**src/rtl/frame_readout.sv**
```systemverilog
// Frame capture/snapshot buffer with addressed readout for the microcontroller bus.
// Only complete, correctly sized frames are committed from capture into the snapshot.
module frame_readout #(
    parameter int unsigned FRAME_BYTES = 12,
    parameter int unsigned ADDR_WIDTH  = 4
) (
    input  logic                  clock,
    input  logic                  reset_n,
    input  logic [7:0]            byte_data,
    input  logic                  byte_valid,
    input  logic                  frame_end,
    input  logic                  hold,
    input  logic                  read_ack,
    input  logic [ADDR_WIDTH-1:0] address,
    output logic [7:0]            parallel_out,
    output logic                  full,
    output logic                  overrun
);
    localparam int unsigned            PTR_W       = $clog2(FRAME_BYTES + 1);
    localparam logic [PTR_W-1:0]       PTR_FULL    = PTR_W'(FRAME_BYTES);
    localparam logic [ADDR_WIDTH-1:0]  STATUS_ADDR = ADDR_WIDTH'(FRAME_BYTES);

    typedef enum logic {COLLECT, PENDING} state_t;

    state_t           state;
    state_t           state_next;
    logic [7:0]       capture  [FRAME_BYTES];
    logic [7:0]       snapshot [FRAME_BYTES];
    logic [PTR_W-1:0] wr_ptr;
    logic [PTR_W-1:0] byte_count;
    logic             too_long;
    logic [4:0]       bad_count;
    logic             byte_accept;
    logic             byte_extra;
    logic             frame_bad;
    logic             commit;
    logic             set_overrun;
    logic [7:0]       rd_data;

    always_ff @(posedge clock or negedge reset_n) begin
        if (!reset_n) begin
            state <= COLLECT;
        end else begin
            state <= state_next;
        end
    end

    always_comb begin
        state_next  = state;
        byte_accept = 1'b0;
        byte_extra  = 1'b0;
        byte_count  = wr_ptr;
        frame_bad   = 1'b0;
        commit      = 1'b0;
        set_overrun = 1'b0;
        case (state)
            COLLECT: begin
                byte_accept = byte_valid && (wr_ptr < PTR_FULL);
                byte_extra  = byte_valid && (wr_ptr == PTR_FULL);
                byte_count  = wr_ptr + PTR_W'(byte_accept);
                if (frame_end) begin
                    // A dropped same-cycle byte leaves byte_count at FRAME_BYTES, so it must be excluded here.
                    if (!too_long && !byte_extra && (byte_count == PTR_FULL)) begin
                        if (hold) begin
                            state_next = PENDING;
                        end else begin
                            commit = 1'b1;
                        end
                    end else begin
                        frame_bad = 1'b1;
                    end
                end
            end
            PENDING: begin
                if (!hold) begin
                    commit     = 1'b1;
                    state_next = COLLECT;
                end
                if (byte_valid || frame_end) begin
                    set_overrun = 1'b1;
                end
            end
            default: ;
        endcase
        if (commit && full && !read_ack) begin
            set_overrun = 1'b1;
        end
    end

    always_ff @(posedge clock or negedge reset_n) begin
        if (!reset_n) begin
            wr_ptr    <= '0;
            too_long  <= 1'b0;
            bad_count <= '0;
            for (int unsigned i = 0; i < FRAME_BYTES; i++) begin
                capture[i] <= '0;
            end
        end else begin
            if (state == COLLECT) begin
                if (frame_end) begin
                    wr_ptr   <= '0;
                    too_long <= 1'b0;
                end else begin
                    if (byte_accept) begin
                        wr_ptr <= wr_ptr + 1'b1;
                    end
                    if (byte_extra) begin
                        too_long <= 1'b1;
                    end
                end
            end
            if (byte_accept) begin
                capture[wr_ptr] <= byte_data;
            end
            if (frame_bad && (bad_count != 5'd31)) begin
                bad_count <= bad_count + 5'd1;
            end
        end
    end

    // Commit uses the capture contents as they will be after this edge, so a final byte
    // arriving together with frame_end lands in the snapshot in the same cycle.
    always_ff @(posedge clock or negedge reset_n) begin
        if (!reset_n) begin
            for (int unsigned i = 0; i < FRAME_BYTES; i++) begin
                snapshot[i] <= '0;
            end
        end else if (commit) begin
            for (int unsigned i = 0; i < FRAME_BYTES; i++) begin
                snapshot[i] <= (byte_accept && (wr_ptr == PTR_W'(i))) ? byte_data : capture[i];
            end
        end
    end

    always_ff @(posedge clock or negedge reset_n) begin
        if (!reset_n) begin
            full    <= 1'b0;
            overrun <= 1'b0;
        end else begin
            if (commit) begin
                full <= 1'b1;
            end else if (read_ack) begin
                full <= 1'b0;
            end
            if (set_overrun) begin
                overrun <= 1'b1;
            end else if (read_ack) begin
                overrun <= 1'b0;
            end
        end
    end

    always_comb begin
        rd_data = '0;
        if (address == STATUS_ADDR) begin
            rd_data = {full, overrun, (state == PENDING), bad_count};
        end else begin
            for (int unsigned i = 0; i < FRAME_BYTES; i++) begin
                if (address == ADDR_WIDTH'(i)) begin
                    rd_data = snapshot[i];
                end
            end
        end
    end

    always_ff @(posedge clock or negedge reset_n) begin
        if (!reset_n) begin
            parallel_out <= '0;
        end else begin
            parallel_out <= rd_data;
        end
    end

endmodule

```
**config.mk**
```make
export PLATFORM = ihp-sg13g2
export DESIGN_NAME = frame_readout
export DESIGN_NICKNAME = d
export VERILOG_FILES = /design/src/rtl/frame_readout.sv
export SDC_FILE = /design/constraint.sdc
export NUM_CORES = 1
export LEC_CHECK = 0
export ABC_AREA = 1
export BUFFER_PORTS_ARGS = -buffer_cell sg13g2_buf_2
export CAP_MARGIN = 20
export CORE_ASPECT_RATIO = 0.6
export CORE_MARGIN = 20
export CORE_UTILIZATION = 41
export DETAILED_ROUTE_END_ITERATION = 8
export GPL_ROUTABILITY_DRIVEN = 0
export PLACE_DENSITY = 0.65
export SLEW_MARGIN = 10
export SYNTH_ARGS = -nofsm -noshare
export SYNTH_HDL_FRONTEND = slang
export SYNTH_SLANG_ARGS = --single-unit
export TNS_END_PERCENT = 1
```
**constraint.sdc**
```tcl
create_clock -name clock -period 1.8 [get_ports clock]
set_input_delay 0.45 -clock clock [delete_from_list [all_inputs] [get_ports clock]]
set_output_delay 0.45 -clock clock [all_outputs]
set_load 0.02 [all_outputs]
```
==> results of run 1 <==
through the flow:
step	total power [mW]	hold slack [ns]	utilization	area, um2	setup WS, ns
2_1_floorplan	8.29	0.264	-	18300	0.461
3_3_place_gp	8.68	0.276	0.442	19100	0.141
3_5_place_dp	8.70	0.279	0.442	19100	0.113
4_1_cts	12.5	0.287	0.474	20500	0.134
5_1_grt	12.9	0.297	0.474	20500	0.151
6_report	12.6	0.285	0.474	20500	0.285
placed cells by master, fill, tap and decap left out, drive strengths merged:
| cell | Yosys | final |
|---|---|---|
| o21ai | 2 | 2 |
| inv | 16 | 16 |
| xor2 | 1 | 1 |
| nand4 | 5 | 5 |
| nand2b | 5 | 5 |
| buf | 72 | 238 |
| nor3 | 2 | 2 |
| nor2 | 36 | 36 |
| nor2b | 9 | 9 |
| xnor2 | 2 | 2 |
| nand2 | 484 | 484 |
| nand3b | 1 | 1 |
| nand3 | 215 | 215 |
| nor4 | 2 | 2 |
| and2 | 8 | 8 |
| a221oi | 1 | 1 |
| dfrbpq | 213 | 213 |
| a22oi | 20 | 20 |
| a21oi | 7 | 7 |
worst max-delay path, stage by stage (launching register included):
cell      delay [ns]
dfrbpq_1        0.25
nor2_1          0.36
buf_2           0.24
buf_1           0.17
nand3_1         0.12
nand2_1         0.08
nand3_1         0.11
nand2_1         0.05
power breakdown:
part	switching, mW	internal (mW)	total, mW
clock	1.39	2.49	3.88
sequential	0.186	7.48	7.67
combinational	0.657	0.346	1.00
registers in the layout, indices dropped and copies added, names as in the netlist:
signal and cells:
bad_count 5, parallel_out 8, state 1, snapshot 96, overrun 1, too_long 1
full 1, capture 96, wr_ptr 4
metal layers:
layer	vias to the layer above	track usage
Metal1	4083	-
Metal3	142	0.165
Metal5	-	0.000482
Metal2	3606	0.160
Metal4	7	0.000134
final cells by class:
class                      count  area, um2
fill                        2505      22700
timing repair buffer         204       1840
clock buffer                  34       1410
inverter                      16       88.9
sequential                   213      10400
multi-input combinational    800       6720
worst paths after layout:
path,start,end,slack [ns]
min reg2reg,snapshot[24],snapshot[24],0.28
max,wr_ptr[2],snapshot[92],0.29
min,snapshot[24],snapshot[24],0.28
max reg2reg,wr_ptr[2],snapshot[92],0.29
max in group asynchronous,reset_n,snapshot[90],0.83
min in group asynchronous,reset_n,snapshot[10],0.39
kinds of logic (layout without fill, tap and decap cells):
group	after synthesis	after routing	synth area share
AND/OR/NAND/NOR	767	767	0.348
flip-flops	213	213	0.572
buffers and inverters	88	254	0.0608
AO/OA/AOI/OAI	30	30	0.0172
XOR/XNOR	3	3	0.00239
==> flow_metrics.env, run 1 <==
export IMPL_fin_setup_tns_ns=0
export IMPL_ioPinCount=28
export IMPL_skew_ns=0.0113
export IMPL_hold_depth=2
export IMPL_required_ns=1.99
export IMPL_initial_core_util=0.423
export IMPL_stdcell_count=1267
export IMPL_ir_drop_mv=20.7
export IMPL_worstSetupEndpointType="flip-flop"
export IMPL_routed_wirelength_um=40000
export IMPL_reg2regPathDepth=7
export IMPL_dp_hpwl_um=31200
export IMPL_fmax_mhz=660
export IMPL_ys_seq_area_frac=0.572
export IMPL_vias_per_cell=6.19
export IMPL_synth_most_common_cell="nand2_1"
export IMPL_period_needed_ns=1.51
export IMPL_p_leak_nw=1540
export IMPL_drv_fanout=0
export IMPL_synth_commonest_cells="405 x nand2_1, 215 x nand3_1, 213 x dfrbpq_1"
export IMPL_clkLatencyLatePin_ns=0.31
export IMPL_ys_top_cells_by_area="dfrbpq_1 57%, nand2_1 16%, nand3_1 11%"
export IMPL_clock_sinks=213
export IMPL_outcome="complete, no violations"
export IMPL_cts_hold_buf=0
export IMPL_grt_antenna_before_repair=0
export IMPL_cts_clk_slew_worst_paths_ns=0.03
export IMPL_routed_wl_metal4_um=698
export IMPL_die_w_um=312
export IMPL_worstSetupPathType="reg2reg"
export IMPL_worst_pin_slew_ns=0.413
export IMPL_hold_viol_final=0
export IMPL_clock_root_buffer="buf_8"
export IMPL_finalCritPeriodShare=0.841
export IMPL_max_slew_margin=0.835
export IMPL_taps=0
export IMPL_ctsResizeCount=0
export IMPL_cts_setup_buffers=0
export IMPL_setup_violations_final=0
export IMPL_grt_use_total=0.0818
export IMPL_syn_to_final_growth_pct=12.3
export IMPL_placedCellCount=1233
export IMPL_drt_iter0_drc=415
export IMPL_grt_max_degree=9
export IMPL_startpoint_type="flip-flop"
export IMPL_grt_overflow=0
export IMPL_drive_gt1_frac=0.167
export IMPL_maxCapViolations=0
export IMPL_syn_avg_cell_area_um2=16.6
export IMPL_wl_metal2_um=17200
export IMPL_synth_cells=1101
export IMPL_syn_area_mm2=0.0183
export IMPL_drv_slew=0
export IMPL_cp_max_fo=8
export IMPL_io_buffers=27
export IMPL_coreArea_mm2=0.0432
export IMPL_ys_types=27
export IMPL_die_h_um=203
export IMPL_grt_pass1_vias=8368
export IMPL_synth_top_area_frac=0.572
export IMPL_wl_per_cell_um=31.6
export IMPL_design_die_area_mm2=0.0636
export IMPL_hp_class="reg2reg"
export IMPL_power_density_mw_per_mm2=613
export IMPL_dr_pass1_iters=4
export IMPL_clock_tree_buffer_depth=3
export IMPL_synth_top_area_cell="dfrbpq_1"
export IMPL_critical_path_arrival_ns=1.71
export IMPL_rows=42
export IMPL_yosysWarnings=1
export IMPL_rsz0062_at_grt="false"
export IMPL_route_detailed_drc=0
export IMPL_top_layer="Metal5"
export IMPL_synth_seq_cells=213
export IMPL_grt_pass1_wl_um=59700
export IMPL_cts_tree="built"
export IMPL_cts_htree_levels=2
export IMPL_vias=7838
export IMPL_routed_wl_metal3_um=22000
export IMPL_dominantRegCellSynth="dfrbpq_1"
export IMPL_cts_buffers=32
export IMPL_finalNetCount=1285
export IMPL_diodes=0
export IMPL_synth_fp_nets=1119
export IMPL_final_antenna_net_count=0
Note: power is estimated with default switching activity, not from simulation.
==> run 2: changes to the inputs <==
Clock period 1.8 ns to 1.6 ns, I/O delays scaled along.
==> run 2 against run 1 <==
Against the previous run:
- via count decreased by 0.23%
- final cell count unchanged
- flip-flop and latch count stayed put
- sequential share of layout area shrank 0.60 points
- routed wire length up 1.8%
- cell area rose by 1.2%
- combinational power rose by 15%
- hold slack improved by 0.0024 ns
- power up 13%
- critical path type unchanged
- critical endpoint is now snapshot[9]
==> flow_metrics.env, run 2 (synthesis results as in run 1) <==
export IMPL_required_ns=1.79
export IMPL_taps=0
export IMPL_finalCritPeriodShare=0.892
export IMPL_placedCellCount=1233
export IMPL_final_antenna_net_count=0
export IMPL_vias=7820
export IMPL_grt_pass1_vias=8393
export IMPL_timing_rr_start="wr_ptr[2]"
export IMPL_startpoint_type="flip-flop"
export IMPL_p_total_mw=14.2
export IMPL_grt_antenna_before_repair=0
export IMPL_routed_wirelength_um=40800
export IMPL_worstSetupEndpointType="flip-flop"
export IMPL_max_stage_delay_ns=0.27
export IMPL_outcome="complete, no violations"
export IMPL_dp_hpwl_um=31600
export IMPL_worstHoldStart="snapshot[34]"
export IMPL_cts_setup_buffers=0
export IMPL_cp_max_fo=8
export IMPL_regToRegSetupSlack_ns=0.17
export IMPL_grt_overflow=0
export IMPL_clock_root_buffer="buf_8"
export IMPL_skew_ns=0.0101
export IMPL_max_slew_margin=0.903
export IMPL_ir_drop_mv=13.7
export IMPL_clkLatencyLatePin_ns=0.31
export IMPL_maxCapViolations=0
export IMPL_cts_buffers=32
export IMPL_grt_pass1_wl_um=60800
export IMPL_r2r_end="snapshot[9]"
export IMPL_clock_sinks=213
export IMPL_rows=42
export IMPL_reg2regPathDepth=10
export IMPL_cpMaxStageDelayCell="dfrbpq_1"
export IMPL_clock_tree_buffer_depth=3
export IMPL_drv_slew=0
export IMPL_wl_per_cell_um=32.2
export IMPL_finalNetCount=1285
export IMPL_fmax_mhz=701
export IMPL_hold_path_end="snapshot[34]"
export IMPL_cts_tree="built"
export IMPL_worstSetupPathType="reg2reg"
export IMPL_io_buffers=27
export IMPL_route_detailed_drc=0
export IMPL_layout_common_cells="405 x nand2_1, 215 x nand3_1, 213 x dfrbpq_1"
export IMPL_die_w_um=312
export IMPL_reg_top3="capture x96, snapshot x96, parallel_out x8"
export IMPL_design_die_area_mm2=0.0636
export IMPL_worst_pin_slew_ns=0.243
export IMPL_stdcell_count=1267
export IMPL_grt_max_degree=9
export IMPL_cp_cell_sequence="nor2_1 > nor2_2 > nand2_2 > nor2_2 > nand3_1 > nand2_1 > buf_2 > buf_2 > nand3_1 > nand2_2"
export IMPL_drive_gt1_frac=0.179
export IMPL_diodes=0
export IMPL_rsz0062_at_grt="false"
export IMPL_hp_class="reg2reg"
export IMPL_coreArea_mm2=0.0432
export IMPL_ioPinCount=28
export IMPL_drt_iter0_drc=359
export IMPL_cts_htree_levels=2
export IMPL_cts_clk_slew_worst_paths_ns=0.03
export IMPL_hold_depth=2
export IMPL_hold_viol_final=0
export IMPL_period_needed_ns=1.43
export IMPL_power_density_mw_per_mm2=683
export IMPL_die_h_um=203
export IMPL_ctsResizeCount=0
export IMPL_vias_per_cell=6.17
export IMPL_p_leak_nw=1520
export IMPL_dr_pass1_iters=4
export IMPL_fin_setup_tns_ns=0
export IMPL_critical_path_arrival_ns=1.62
export IMPL_cts_hold_buf=0
export IMPL_layout_commonest_cell="nand2_1"
export IMPL_setup_violations_final=0
export IMPL_drv_fanout=0
export IMPL_grt_use_total=0.0831
export IMPL_syn_to_final_growth_pct=13.6
export IMPL_initial_core_util=0.423
run 2: layout make-up:
type	count	area, um2
sequential	213	10400
clock buffer	34	1410
timing repair buffer	204	2090
fill	2532	22500
multi-input combinational	800	6710
inverter	16	88.9
run 2: metrics by stage:
stage	cell area, um2	hold slack (ns)	setup slack, ns	utilization
after floorplan	18300	0.264	0.311	-
after CTS	20700	0.279	0.197	0.480
after detailed placement	19300	0.278	0.0359	0.447
final	20700	0.287	0.172	0.480
after global routing	20700	0.288	0.0573	0.480
after global placement	19300	0.276	0.0574	0.447
run 2: how the worst max path moves through the flow:
stage / from / end / slack, ns / cells after the start
after floorplan: byte_valid / snapshot[30] / 0.31 / 13
after global placement: byte_valid / snapshot[9] / 0.06 / 11
after detailed placement: byte_valid / snapshot[50] / 0.04 / 12
after CTS: wr_ptr[2] / snapshot[50] / 0.20 / 11
after global routing: wr_ptr[2] / snapshot[12] / 0.06 / 10
final: wr_ptr[2] / snapshot[9] / 0.17 / 10
run 2: worst max-delay path: cells and delay by family (launching register included):
family	cells	cell delay, ns
simple gates	8	0.72
flops	1	0.27
buf+inv	2	0.31
run 2: per-layer routing:
layer | vias to the layer above | wire (um) | global-route usage
Metal5 | - | 7 | 0
Metal4 | 4 | 750 | 0
Metal3 | 135 | 22300 | 0.169
Metal2 | 3610 | 17700 | 0.161
Metal1 | 4071 | - | -
run 2: where the power goes:
group / internal [mW] / switching [mW]
Combinational: 0.409 / 0.742
Clock: 2.80 / 1.58
Sequential: 8.42 / 0.214
==> run 3: changes to the inputs <==
Settings changed: ABC_AREA 1 to not set, PLACE_DENSITY 0.65 to 0.66.
==> run 3 against run 2 <==
Against the previous run:
- cell area fell by 8.2%
- register-to-register slack better by 0.04 ns
- hold slack worse by 0.016 ns
- sequential share of layout area increased by 4.5 points
- routed wire length decreased by 20%
- utilization is 1.2 points lower
- first-iteration DRC count shrank 34%
- combinational power down 45%
==> flow_metrics.env, run 3 <==
export IMPL_initial_core_util=0.418
export IMPL_final_antenna_net_count=0
export IMPL_skew_ns=0.00999
export IMPL_synth_top_area_frac=0.614
export IMPL_syn_avg_cell_area_um2=24.9
export IMPL_grt_antenna_before_repair=0
export IMPL_regToRegSetupSlack_ns=0.21
export IMPL_synth_fp_nets=702
export IMPL_ys_seq_area_frac=0.614
export IMPL_worstSetupEndpointType="flip-flop"
export IMPL_p_leak_nw=1500
export IMPL_clock_sinks=213
export IMPL_crit_path_end="snapshot[57]"
export IMPL_multi_input_area_mm2=0.00573
export IMPL_dp_hpwl_um=24800
export IMPL_ys_top_cells_by_area="dfrbpq_1 61%, mux2_1 21%, a22oi_1 2.0%"
export IMPL_timing_rr_start="wr_ptr[0]"
export IMPL_max_stage_delay_ns=0.24
export IMPL_routed_wirelength_um=32700
export IMPL_period_needed_ns=1.39
export IMPL_crit_family="buffers and inverters"
export IMPL_vias=5732
export IMPL_worst_path_buf_inv=2
export IMPL_hp_class="in2reg"
export IMPL_dr_pass1_iters=4
export IMPL_cts_htree_levels=2
export IMPL_drive_gt1_frac=0.152
export IMPL_dominantRegCellSynth="dfrbpq_1"
export IMPL_grt_use_total=0.0712
export IMPL_die_h_um=198
export IMPL_required_ns=1.78
export IMPL_maxCapViolations=0
export IMPL_yosysWarnings=1
export IMPL_cts_setup_buffers=0
export IMPL_fin_setup_tns_ns=0
export IMPL_grt_pass1_vias=6481
export IMPL_r2r_end="snapshot[57]"
export IMPL_finalNetCount=833
export IMPL_cpMaxStageDelayCell="dfrbpq_1"
export IMPL_critPathLaunch="wr_ptr[0]"
export IMPL_drv_slew=0
export IMPL_clock_root_buffer="buf_8"
export IMPL_die_w_um=303
export IMPL_fin_area_mm2=0.0190
export IMPL_reg2regPathDepth=6
export IMPL_ys_types=35
export IMPL_finalCritPeriodShare=0.867
export IMPL_place_area_mm2=0.0176
export IMPL_worstSetupPathType="reg2reg"
export IMPL_ir_drop_mv=11.2
export IMPL_cts_tree="built"
export IMPL_coreArea_mm2=0.0407
export IMPL_startpoint_type="flip-flop"
export IMPL_worst_pin_slew_ns=0.295
export IMPL_rsz0062_at_grt="false"
export IMPL_fillers=2179
export IMPL_layout_common_cells="213 x dfrbpq_1, 198 x mux2_1, 75 x buf_1"
export IMPL_grt_pass1_wl_um=49100
export IMPL_ioPinCount=28
export IMPL_max_slew_margin=0.882
export IMPL_design_die_area_mm2=0.0599
export IMPL_hold_viol_final=0
export IMPL_reg_top3="capture x96, snapshot x96, parallel_out x8"
export IMPL_drv_fanout=0
export IMPL_synth_commonest_cells="213 x dfrbpq_1, 198 x mux2_1, 31 x a22oi_1"
export IMPL_route_detailed_drc=0
export IMPL_syn_area_mm2=0.0170
export IMPL_clock_tree_buffer_depth=3
export IMPL_critical_path_arrival_ns=1.57
export IMPL_drt_iter0_drc=238
export IMPL_vias_per_cell=7.03
export IMPL_setup_violations_final=0
export IMPL_outcome="complete, no violations"
export IMPL_rows=41
export IMPL_ctsResizeCount=0
export IMPL_cp_max_fo=8
export IMPL_cts_buffers=32
export IMPL_cts_hold_buf=0
export IMPL_cts_clk_slew_worst_paths_ns=0.03
export IMPL_clkLatencyLatePin_ns=0.30
export IMPL_layout_commonest_cell="dfrbpq_1"
export IMPL_crit_cells=6
export IMPL_synth_cells=684
export IMPL_grt_overflow=0
export IMPL_fmax_mhz=721
export IMPL_grt_max_degree=9
export IMPL_synth_top_area_cell="dfrbpq_1"
export IMPL_cp_cell_sequence="and2_2 > a22oi_1 > o21ai_1 > buf_8 > buf_1 > mux2_2"
export IMPL_synth_most_common_cell="dfrbpq_1"
export IMPL_synth_seq_cells=213
export IMPL_syn_to_final_growth_pct=12.0
export IMPL_regArea_mm2=0.0104
export IMPL_wl_per_cell_um=40.1
export IMPL_diodes=0
export IMPL_io_buffers=27
export IMPL_taps=0
export IMPL_power_density_mw_per_mm2=667
[run 3: cell types whose count changed after synthesis, moves of 7 or more]
cell	previous run	this run
o21ai_1	2	19
nor2_1	28	11
a21oi_1	7	23
nand2_2	79	0
and2_1	8	20
buf_1	30	14
mux2_1	0	198
nand2_1	405	23
mux2_2	0	7
a22oi_1	20	31
nor2b_1	9	18
nand3_1	215	18
[run 3: cell families after synthesis]
| logic type | after synthesis | share of synthesized area |
|---|---|---|
| buffers and inverters | 61 | 0.0495 |
| AO/OA/AOI/OAI | 83 | 0.0503 |
| AND/OR/NAND/NOR | 121 | 0.0648 |
| multiplexers | 206 | 0.222 |
| flip-flops | 213 | 0.614 |
[run 3: worst min path at each step]
stage | startpoint | slack (ns) | end | depth (start not counted)
detailed placement | snapshot[95] | 0.31 | snapshot[95] | 1
global placement | too_long | 0.30 | too_long | 2
global route | read_ack | 0.26 | overrun | 2
finish | read_ack | 0.27 | overrun | 2
floorplan | too_long | 0.29 | too_long | 2
CTS | read_ack | 0.26 | overrun | 2
[run 3: power breakdown]
part           internal (mW)  switching [mW]  total, mW
logic                  0.283           0.350      0.633
clock network           2.80            1.52       4.33
registers               7.63           0.110       7.74
total                   10.7            1.98       12.7
[run 3: through the flow]
step | setup WS (ns) | util | hold slack [ns] | cells | power (mW)
final | 0.213 | 0.468 | 0.271 | 815 | 12.7
after detailed placement | 0.0107 | 0.433 | 0.308 | 781 | 8.43
after floorplan | 0.239 | - | 0.288 | 684 | 8.14
after global routing | 0.107 | 0.468 | 0.262 | 815 | 13.0
after global placement | 0.0351 | 0.433 | 0.303 | 781 | 8.40
after CTS | 0.196 | 0.468 | 0.261 | 815 | 12.7
[run 3: metal layers]
metal   GRT usage  part of all wire  routed length [um]
Metal4          0            0.0047                 153
Metal2      0.147              0.46               15000
Metal3      0.138              0.53               17500
Metal5          0                 0                   0
[run 3: cell type report]
cell class | count | area share
sequential | 213 | 0.548
multi-input combinational | 410 | 0.301
clock buffer | 34 | 0.0741
timing repair buffer | 148 | 0.0740
inverter | 10 | 0.00295
